<file path="src/rtl/mc_ctrl_pkg.sv">
// Shared definitions for the multicycle MIPS main controller:
// state codes, opcode constants, ALUOp/PCSrc encodings and the
// packed control word handed from the output decoder to the top.
package mc_ctrl_pkg;

  typedef enum logic [3:0] {
    S_FETCH   = 4'd0,
    S_DECODE  = 4'd1,
    S_MEMADR  = 4'd2,
    S_MEMRD   = 4'd3,
    S_MEMWB   = 4'd4,
    S_MEMWR   = 4'd5,
    S_EXECUTE = 4'd6,
    S_ALUWB   = 4'd7,
    S_BRANCH  = 4'd8,
    S_ADDIEX  = 4'd9,
    S_ADDIWB  = 4'd10,
    S_JUMP    = 4'd11
  } state_t;

  localparam logic [5:0] OP_LW    = 6'b100011;
  localparam logic [5:0] OP_SW    = 6'b101011;
  localparam logic [5:0] OP_RTYPE = 6'b000000;
  localparam logic [5:0] OP_BEQ   = 6'b000100;
  localparam logic [5:0] OP_ADDI  = 6'b001000;
  localparam logic [5:0] OP_J     = 6'b000010;

  localparam logic [1:0] ALUOP_ADD   = 2'b00;
  localparam logic [1:0] ALUOP_SUB   = 2'b01;
  localparam logic [1:0] ALUOP_FUNCT = 2'b10;

  localparam logic [1:0] PCSRC_ALURES = 2'b00;
  localparam logic [1:0] PCSRC_ALUOUT = 2'b01;
  localparam logic [1:0] PCSRC_JUMP   = 2'b10;

  localparam logic [1:0] SRCB_B      = 2'b00;
  localparam logic [1:0] SRCB_FOUR   = 2'b01;
  localparam logic [1:0] SRCB_IMM    = 2'b10;
  localparam logic [1:0] SRCB_IMMSH2 = 2'b11;

  typedef struct packed {
    logic       iord;
    logic       memwrite;
    logic       irwrite;
    logic       regdst;
    logic       memtoreg;
    logic       regwrite;
    logic       alusrca;
    logic [1:0] alusrcb;
    logic [1:0] aluop;
    logic [1:0] pcsrc;
    logic       pcwrite;
    logic       branch;
  } ctrl_t;

endpackage

</file>
<file path="src/rtl/mc_ctrl_outdec.sv">
// Combinational state -> control word decoder (Moore outputs).
// Ports:
//   i_state : current FSM state code (4 bits, codes 12-15 unused)
//   o_ctrl  : packed datapath control word; all zero for unused codes
module mc_ctrl_outdec
  import mc_ctrl_pkg::*;
(
  input  logic [3:0] i_state,
  output ctrl_t      o_ctrl
);

  always_comb begin
    o_ctrl = '0;
    case (i_state)
      S_FETCH: begin
        o_ctrl.irwrite = 1'b1;
        o_ctrl.alusrcb = SRCB_FOUR;
        o_ctrl.aluop   = ALUOP_ADD;
        o_ctrl.pcsrc   = PCSRC_ALURES;
        o_ctrl.pcwrite = 1'b1;
      end
      S_DECODE: begin
        o_ctrl.alusrcb = SRCB_IMMSH2;
        o_ctrl.aluop   = ALUOP_ADD;
      end
      S_MEMADR, S_ADDIEX: begin
        o_ctrl.alusrca = 1'b1;
        o_ctrl.alusrcb = SRCB_IMM;
        o_ctrl.aluop   = ALUOP_ADD;
      end
      S_MEMRD: o_ctrl.iord = 1'b1;
      S_MEMWB: begin
        o_ctrl.memtoreg = 1'b1;
        o_ctrl.regwrite = 1'b1;
      end
      S_MEMWR: begin
        o_ctrl.iord     = 1'b1;
        o_ctrl.memwrite = 1'b1;
      end
      S_EXECUTE: begin
        o_ctrl.alusrca = 1'b1;
        o_ctrl.alusrcb = SRCB_B;
        o_ctrl.aluop   = ALUOP_FUNCT;
      end
      S_ALUWB: begin
        o_ctrl.regdst   = 1'b1;
        o_ctrl.regwrite = 1'b1;
      end
      S_BRANCH: begin
        o_ctrl.alusrca = 1'b1;
        o_ctrl.alusrcb = SRCB_B;
        o_ctrl.aluop   = ALUOP_SUB;
        o_ctrl.pcsrc   = PCSRC_ALUOUT;
        o_ctrl.branch  = 1'b1;
      end
      S_ADDIWB: o_ctrl.regwrite = 1'b1;
      S_JUMP: begin
        o_ctrl.pcsrc   = PCSRC_JUMP;
        o_ctrl.pcwrite = 1'b1;
      end
      default: o_ctrl = '0;
    endcase
  end

endmodule

</file>
<file path="src/rtl/multicycle_control.sv">
// Main control FSM for the multicycle MIPS datapath.
// Ports:
//   clk, reset      : clock, asynchronous active-high reset (-> FETCH)
//   Op              : opcode from the instruction register
//   IorD..Branch    : datapath enables / mux selects (Moore outputs)
//   State           : current state code for debug
module multicycle_control
  import mc_ctrl_pkg::*;
#(
  parameter int OPW = 6
) (
  input  logic           clk,
  input  logic           reset,
  input  logic [OPW-1:0] Op,
  output logic           IorD,
  output logic           MemWrite,
  output logic           IRWrite,
  output logic           RegDst,
  output logic           MemtoReg,
  output logic           RegWrite,
  output logic           ALUSrcA,
  output logic [1:0]     ALUSrcB,
  output logic [1:0]     ALUOp,
  output logic [1:0]     PCSrc,
  output logic           PCWrite,
  output logic           Branch,
  output logic [3:0]     State
);

  logic [3:0] r_state;
  logic [3:0] w_next;
  ctrl_t      w_ctrl;

  always_ff @(posedge clk or posedge reset) begin
    if (reset) r_state <= S_FETCH;
    else       r_state <= w_next;
  end

  // Unrecognised opcodes and unused state codes both fall back to FETCH.
  always_comb begin
    w_next = S_FETCH;
    case (r_state)
      S_FETCH:  w_next = S_DECODE;
      S_DECODE: begin
        case (Op)
          OP_LW, OP_SW: w_next = S_MEMADR;
          OP_RTYPE:     w_next = S_EXECUTE;
          OP_BEQ:       w_next = S_BRANCH;
          OP_ADDI:      w_next = S_ADDIEX;
          OP_J:         w_next = S_JUMP;
          default:      w_next = S_FETCH;
        endcase
      end
      S_MEMADR:  w_next = (Op == OP_SW) ? S_MEMWR : S_MEMRD;
      S_MEMRD:   w_next = S_MEMWB;
      S_EXECUTE: w_next = S_ALUWB;
      S_ADDIEX:  w_next = S_ADDIWB;
      default:   w_next = S_FETCH;
    endcase
  end

  mc_ctrl_outdec u_outdec (
    .i_state (r_state),
    .o_ctrl  (w_ctrl)
  );

  assign IorD     = w_ctrl.iord;
  assign MemWrite = w_ctrl.memwrite;
  assign IRWrite  = w_ctrl.irwrite;
  assign RegDst   = w_ctrl.regdst;
  assign MemtoReg = w_ctrl.memtoreg;
  assign RegWrite = w_ctrl.regwrite;
  assign ALUSrcA  = w_ctrl.alusrca;
  assign ALUSrcB  = w_ctrl.alusrcb;
  assign ALUOp    = w_ctrl.aluop;
  assign PCSrc    = w_ctrl.pcsrc;
  assign PCWrite  = w_ctrl.pcwrite;
  assign Branch   = w_ctrl.branch;
  assign State    = r_state;

endmodule
</file>
<file path="config.mk">
export PLATFORM = asap7
export DESIGN_NAME = multicycle_control
export DESIGN_NICKNAME = d
export VERILOG_FILES = /design/src/rtl/mc_ctrl_pkg.sv /design/src/rtl/mc_ctrl_outdec.sv /design/src/rtl/multicycle_control.sv
export SDC_FILE = /design/constraint.sdc
export NUM_CORES = 1
export LEC_CHECK = 0
export ABC_AREA = 1
export BUFFER_PORTS_ARGS = -buffer_cell BUFx4_ASAP7_75t_R
export CAP_MARGIN = 5
export CORE_MARGIN = 1
export CORE_UTILIZATION = 49
export CORNER = TC
export DETAILED_ROUTE_END_ITERATION = 6
export GPL_ROUTABILITY_DRIVEN = 0
export HOLD_SLACK_MARGIN = 6.0
export PLACE_DENSITY = 0.78
export SLEW_MARGIN = 20
export SYNTH_ARGS = -nofsm -noshare
export SYNTH_HDL_FRONTEND = slang
export SYNTH_SLANG_ARGS = --single-unit
</file>
<file path="constraint.sdc">
# times in ps, capacitances in fF
create_clock -name clk -period 350 [get_ports clk]
set_input_delay 105 -clock clk [delete_from_list [all_inputs] [get_ports clk]]
set_output_delay 105 -clock clk [all_outputs]
set_load 1 [all_outputs]
</file>
==> flow_metrics.tcl, run 1 <==
set metrics [dict create \
    dpl.hpwl_um 149 \
    die_w_um 6.34 \
    tns_ps 0 \
    die_area_um2 40.2 \
    hold_viol_final 0 \
    fin_util 0.760 \
    hold_buffers 0 \
    ioPinCount 27 \
    final_cell_mix "26 x BUFx4, 11 x NOR2x1, 9 x NAND2x1" \
    crit_required_ps 245 \
    synth_cells 80 \
    hold_path.class "input port to async pin" \
    fin_nets 124 \
    num_antenna_cells 0 \
    synth_cell_type_count 22 \
    coreArea_um2 17.3 \
    syn_area_um2 9.23 \
    grt_pass1_wl_um 299 \
    drive_above_1_share 0.535 \
    rsz0062_at_grt "no" \
    yosysTopAreaCell "DFFASRHQNx1" \
    synth_comb_area_leader "simple AND/OR/NAND/NOR gates" \
    crit_arrival_ps 235 \
    fp-row-count 15 \
    htreeDepth 1 \
    grt-ovfl-total 0 \
    drt_iter0_markers 8 \
    path_class "register to output pin" \
    synthTopCellsByArea "DFFASRHQNx1 16%, NAND2x2 11%, NOR2x1 10%, NAND2x1 8.5%, NOR2x2 7.9%" \
    path_max_fanout 4 \
    clk_latency_ps 34 \
    max_slew.worst_pin.slew_ps 43.9 \
    status "complete, no violations" \
    cts.sinks 4 \
    yosys_warnings 1 \
    max_freq_mhz 2940 \
    final_common_cell "BUFx4" \
    synth-async-reset-ratio 1.00 \
    critPathCaptureType "output pin" \
    clockBufferDepth 2 \
    maxCapViolCount 0 \
    critPathLaunchType "register" \
    cts_tree "built" \
    grt_max_degree 9 \
    avgViaCountPerCell 4.94 \
    synth_top_area_share 0.164 \
    fin_crit_sh 0.973 \
    grt_pass1_vias 719 \
    portBuffers 26 \
    largest_reg_flops 4 \
    initial_core_util 0.534 \
    powerDensity_nw_per_um2 12900 \
    path_clk_slew_ps 10 \
    timing.hold.ws_ps 82.2 \
    cts_buffers 3 \
    routed_wl_um 167 \
    p_leak_nw 14.2 \
    postRouteAntennaNets 0 \
    min_period_ps 340 \
    synth-seq-area-share 0.164 \
    ys_seq_elements 4 \
    syn2layout_area_growth_pct 42.3 \
    synth_compound_gate_area_share 0.114 \
    slew_headroom 0.863 \
    drc 0 \
    grt_usage 0.0566 \
    ys.flop_type "DFFASRHQNx1" \
    synth-adder-area-share 0 \
    route.detailed.wl_per_inst_um 1.16 \
    ir_worst_vdd_mv 3.44 \
    skew_ps 1.40 \
    via_count 711 \
    root_buffer "BUFx2" \
    slew_viol_final 0 \
    setup_viol 0 \
    dieHeight_um 6.34 \
    dr_wl_m3_um 90 \
    synth_area_per_cell_um2 0.115 \
    wl_m2_um 59 \
    route.m4.wl_um 11 \
    drt_pass1_iterations 2 \
    synth_xor_xnor_area_share 0 \
    synth-simple-area-share 0.536 \
]
[layer usage]
| layer | share of wire | global-route usage | vias up |
|---|---|---|---|
| M7 | 0 | 0 | - |
| M6 | 0 | 0 | 0 |
| M5 | 0.036 | 0.0221 | 0 |
| M4 | 0.066 | 0.0165 | 10 |
| M3 | 0.54 | 0.128 | 36 |
| M2 | 0.35 | 0.106 | 362 |
| M1 | - | - | 303 |
[through the flow]
stage	setup WS [ps]	area (um^2)	instances	power, mW
detailed placement	30.7	12.4	137	0.149
finish	9.57	13.1	144	0.170
floorplan	61.1	9.36	83	0.118
CTS	5.02	13.0	144	0.167
global placement	32.8	12.4	137	0.148
global route	0.823	13.1	144	0.178
[synthesized netlist by cell type (3+ instances only)]
cell / count
INVx1: 7
AND2x2: 5
NAND2x1: 9
NOR2x1: 11
DFFASRHQNx1: 4
NOR2x2: 5
AND3x1: 3
NAND2x2: 7
AOI21x1: 4
INVx2: 3
AO21x1: 4
[final cells by class]
class                           count  area (um^2)
Sequential cell                     4         1.52
Inverter                           15         1.01
Multi-Input combinational cell     56         5.99
Tie cell                            4        0.175
Timing Repair Buffer               32         3.35
Tap cell                           30        0.875
Clock buffer                        3        0.219
Fill cell                         107         4.14
[worst max-delay path: stages, from the launching register on]
cell         delay [ps]
DFFASRHQNx1          61
BUFx3                30
INVx4                11
NOR2x2               16
NAND2x2              18
NAND2x2              11
OR3x1                27
BUFx4                26
[path summary, 6_finish.rpt]
kind / start / end / slack [ps] / cells past startpoint
setup / recovery: State[2] / ALUSrcA / 10 / 7
hold / removal: reset / State[3] / 82 / 2
setup reg to reg: State[2] / State[0] / 149 / 6
hold reg to reg: State[3] / State[3] / 116 / 6
max in group asynchronous: reset / State[0] / 255 / 2
min in group clk: Op[3] / State[3] / 113 / 4
[cells by family after synthesis]
family / Yosys count
simple gates: 46
other cells: 1
buf+inv: 19
compound gates: 10
flops: 4
[where the power goes]
group / switching (mW) / internal, mW / leakage [nW]
registers: 0.00219 / 0.0168 / 0.612
clock network: 0.00508 / 0.00860 / 0.205
logic: 0.0685 / 0.0688 / 13.3
[repair_timing]
item / CTS / global route
setup endpoints to repair: 2 / 1
cloned: 0 / 0
setup buffers: 4 / 0
resized for setup: 0 / 4
Power figures use the tool's default switching activity.
==> run 2: changes to the inputs <==
- ABC_AREA: 1 -> unset
- ABC_CLOCK_PERIOD_IN_PS: unset -> 350
- CORE_AREA: unset -> 1 1 5.1 5.3
- CORE_MARGIN: 1 -> unset
- CORE_UTILIZATION: 49 -> unset
- DIE_AREA: unset -> 0 0 6.1 6.3
- PLACE_DENSITY: 0.78 -> 0.75
==> run 2 against run 1 <==
Net effect:
- core utilization down 10 points
- fmax up 0.91%
- sequential cell count stayed put
- die area decreased by 4.4%
- largest cell class unchanged
==> flow_metrics.tcl, run 2 <==
set metrics [dict create \
    die_w_um 6.10 \
    placed_area_um2 10.6 \
    synth-async-reset-ratio 1.00 \
    ir_worst_vdd_mv 3.37 \
    slew_headroom 0.722 \
    ioPinCount 27 \
    syn_area_um2 7.14 \
    fp-row-count 15 \
    via_count 637 \
    ys.flop_type "DFFASRHQNx1" \
    fillers 94 \
    path_max_fanout 9 \
    grt_max_degree 15 \
    r2r-end "State[0]" \
    fin_nets 101 \
    coreArea_um2 16.4 \
    dp_cells 118 \
    fin_util 0.659 \
    cts.sinks 4 \
    final_common_cell "BUFx4" \
    clockBufferDepth 2 \
    rsz0062_at_grt "no" \
    status "complete, no violations" \
    avgViaCountPerCell 5.26 \
    slew_viol_final 0 \
    rrSetupSlack_ps 109 \
    grt_pass1_wl_um 257 \
    powerDensity_nw_per_um2 13300 \
    critPathCaptureType "output pin" \
    path_class "register to output pin" \
    drt_pass1_iterations 2 \
    max_slew.worst_pin.slew_ps 88.9 \
    cts_buffers 3 \
    drc 0 \
    dpl.hpwl_um 134 \
    ys_seq_elements 4 \
    fin_crit_sh 0.964 \
    grt-ovfl-total 0 \
    fin_cells 121 \
    drt_iter0_markers 10 \
    min_period_ps 337 \
    root_buffer "BUFx2" \
    hold_viol_final 0 \
    p_leak_nw 10.9 \
    crit_required_ps 245 \
    die_area_um2 38.4 \
    final_cell_mix "26 x BUFx4, 8 x AND3x1, 5 x OR3x1" \
    synth_cells 61 \
    power_uw 144 \
    syn2layout_area_growth_pct 51.2 \
    portBuffers 26 \
    synth.most_common_cell "AND3x1" \
    yosysTopAreaCell "DFFASRHQNx1" \
    synth_cell_type_count 28 \
    synth_common_cells "8 x AND3x1, 5 x OR3x1" \
    route.detailed.wl_per_inst_um 1.21 \
    yosys_warnings 1 \
    synth_top_area_share 0.212 \
    max_freq_mhz 2960 \
    cts_tree "built" \
    tns_ps 0 \
    critPathLaunchType "register" \
    r2r_cells 4 \
    dieHeight_um 6.30 \
    grt_pass1_vias 609 \
    cts_resized 0 \
    hold_buffers 0 \
    synth-seq-area-share 0.212 \
    synthTopCellsByArea "DFFASRHQNx1 21%, AND3x1 9.8%, OR3x1 6.1%, AO21x1 4.9%, NOR2x1 4.9%" \
    skew_ps 1.06 \
    setup_viol 0 \
    postCtsSetupBuffers 0 \
    routed_wl_um 147 \
    r2r_start "State[2]" \
    grt_usage 0.0504 \
    design_area_um2 10.8 \
    clk_latency_ps 33 \
    path_clk_slew_ps 9 \
    layout_setup_ws_ps 12.6 \
    crit_arrival_ps 232 \
    postRouteAntennaNets 0 \
    htreeDepth 1 \
    largest_reg_flops 4 \
    initial_core_util 0.436 \
    synth_area_per_cell_um2 0.117 \
    hold_path.class "input port to async pin" \
    drive_above_1_share 0.527 \
    num_antenna_cells 0 \
    preCtsSetupSlack_ps 49.7 \
    maxCapViolCount 0 \
    timing.hold.ws_ps 83.2 \
]
run 2: worst max-delay path by stage:
stage | start | endpoint | slack, ps | depth (start not counted)
after detailed placement | State[2] | MemtoReg | 50 | 4
after global placement | State[0] | PCWrite | 52 | 5
final | State[2] | MemtoReg | 13 | 4
after global routing | State[2] | MemtoReg | 4 | 4
after floorplan | State[1] | ALUOp[0] | 72 | 3
after CTS | State[2] | MemtoReg | 13 | 4
run 2: critical path, stage by stage, from the launching register on:
cell and delay (ps):
DFFASRHQNx1 92, INVx2 28, AND2x2 30, AND3x1 25, BUFx4 24
run 2: layout make-up:
cell class,instances,area (um^2),share of cell area
multi-input combinational,44,4.67,0.432
tie,4,0.175,0.0162
sequential,4,1.52,0.140
clock buffer,3,0.219,0.0202
tap,30,0.875,0.0810
inverter,6,0.350,0.0324
timing repair buffer,30,3.00,0.278
run 2: metal layers:
metal / part of all wire / wire length (um) / track usage / vias to the layer above
M5: 0.048 / 7 / 0.0261 / 0
M7: 0 / 0 / 0 / -
M3: 0.47 / 69 / 0.0952 / 35
M6: 0 / 0 / 0 / 0
M1: - / - / - / 262
M2: 0.35 / 51 / 0.105 / 333
M4: 0.13 / 19 / 0.0218 / 7
run 2: power by group:
group	switching (mW)	internal, mW
clock	0.00479	0.00860
sequential	0.00585	0.0164
combinational	0.0461	0.0620
total	0.0567	0.0869
run 2: cell families (layout without fill, tap and decap cells):
kind of cell	after synthesis	after routing	synth area share
simple gates	30	30	0.402
xor+xnor	4	4	0.0898
other cells	1	4	0.00612
buf+inv	12	39	0.129
compound gates	10	10	0.161
flops	4	4	0.212
==> run 3: changes to the inputs <==
==> constraint.sdc (replaced) <==
# times in ps, capacitances in fF
create_clock -name clk -period 350 [get_ports clk]
set_input_delay 87.5 -clock clk [delete_from_list [all_inputs] [get_ports clk]]
set_output_delay 87.5 -clock clk [all_outputs]
set_load 1 [all_outputs]
==> run 3 against run 2 <==
Net effect:
- critical path depth did not move
- via count rose by 2.2%
- largest power group unchanged
- critical endpoint is now RegWrite
- die area unchanged
- clock-buffer cell count unchanged
- critical path type unchanged
==> flow_metrics.tcl, run 3 (synthesis results as in run 2) <==
set metrics [dict create \
    status "complete, no violations" \
    rsz0062_at_grt "no" \
    routed_wl_um 148 \
    clockBufferDepth 2 \
    drt_iter0_markers 26 \
    dieHeight_um 6.30 \
    route.m4.wl_um 23 \
    crit_required_ps 263 \
    setup_viol 0 \
    fin_util 0.653 \
    syn2layout_area_growth_pct 50.0 \
    cts_tree "built" \
    p_leak_nw 10.7 \
    die_area_um2 38.4 \
    ioPinCount 27 \
    fp-row-count 15 \
    slew_headroom 0.664 \
    route.detailed.wl_per_inst_um 1.23 \
    root_buffer "BUFx2" \
    startpoint "State[1]" \
    cts_resized 0 \
    rrSetupSlack_ps 97 \
    cts_buffers 3 \
    portBuffers 26 \
    top_usage_layer "M2" \
    min_period_ps 333 \
    hold_viol_final 0 \
    path_class "register to output pin" \
    timing.hold.ws_ps 65.2 \
    postCtsSetupBuffers 0 \
    postRouteAntennaNets 0 \
    dr_wl_m3_um 67 \
    skew_ps 1.14 \
    grt_pass1_vias 612 \
    slew_viol_final 0 \
    dp_cells 117 \
    avgViaCountPerCell 5.43 \
    hold_path.class "input port to async pin" \
    placed_area_um2 10.5 \
    fin_cells 120 \
    max_slew.worst_pin.slew_ps 107 \
    largest_reg_flops 4 \
    grt_usage 0.0514 \
    ir_worst_vdd_mv 3.67 \
    critPathCaptureType "output pin" \
    cts.sinks 4 \
    htreeDepth 1 \
    via_count 651 \
    r2r_start "State[2]" \
    fin_nets 100 \
    final_common_cell "BUFx4" \
    final_cell_mix "26 x BUFx4, 8 x AND3x1, 5 x OR3x1" \
    tns_ps 0 \
    drt_pass1_iterations 2 \
    drc 0 \
    maxCapViolCount 0 \
    max_freq_mhz 3010 \
    use_m3 0.0919 \
    dpl.hpwl_um 129 \
    initial_core_util 0.436 \
    powerDensity_nw_per_um2 13400 \
    grt_pass1_wl_um 264 \
    num_antenna_cells 0 \
    path_max_fanout 11 \
    fin_crit_sh 0.950 \
    drive_above_1_share 0.522 \
    grt_max_degree 12 \
    coreArea_um2 16.4 \
    die_w_um 6.10 \
    design_area_um2 10.7 \
    grt-ovfl-total 0 \
    gr-usage-m4 0.0287 \
    critPathLaunchType "register" \
    crit_arrival_ps 245 \
    m2_usage 0.110 \
    clk_latency_ps 33 \
    path_clk_slew_ps 9 \
    hold_buffers 0 \
    wl_m2_um 49 \
]
## run 3: path summary, 6_finish.rpt
check	end	cells after the start
max in group asynchronous	State[3]	2
max reg2reg	State[0]	4
min reg2reg	State[0]	3
min in group clk	State[3]	2
min	State[1]	2
max	RegWrite	4
## run 3: where the power goes
part | internal, mW | switching, mW | total, mW
logic | 0.0613 | 0.0422 | 0.103
registers | 0.0164 | 0.0101 | 0.0265
clock network | 0.00860 | 0.00496 | 0.0136
total | 0.0863 | 0.0573 | 0.144
## run 3: per-layer routing
| metal | vias up | share of wire |
|---|---|---|
| M7 | - | 0 |
| M6 | 0 | 0 |
| M5 | 0 | 0.047 |
| M4 | 7 | 0.16 |
| M3 | 58 | 0.45 |
| M2 | 326 | 0.33 |
| M1 | 260 | - |
## run 3: layout make-up
cell class	instances	area (um^2)
clock buffer	3	0.219
tap	30	0.875
timing repair buffer	29	2.92
inverter	6	0.350
multi-input combinational	44	4.67
fill	99	5.69
sequential	4	1.52
tie	4	0.175
## run 3: worst max-delay path, stage by stage, from the launching register on
cell	delay, ps
DFFASRHQNx1	99
INVx1	37
AND4x1	35
AO21x1	16
BUFx4	23
## run 3: per-stage QoR
stage	worst slack, ps	total power, mW
6_report	17.4	0.144
5_1_grt	8.93	0.149
4_1_cts	18.9	0.144
3_5_place_dp	55.7	0.131
3_3_place_gp	54.0	0.130
2_1_floorplan	89.0	0.0927
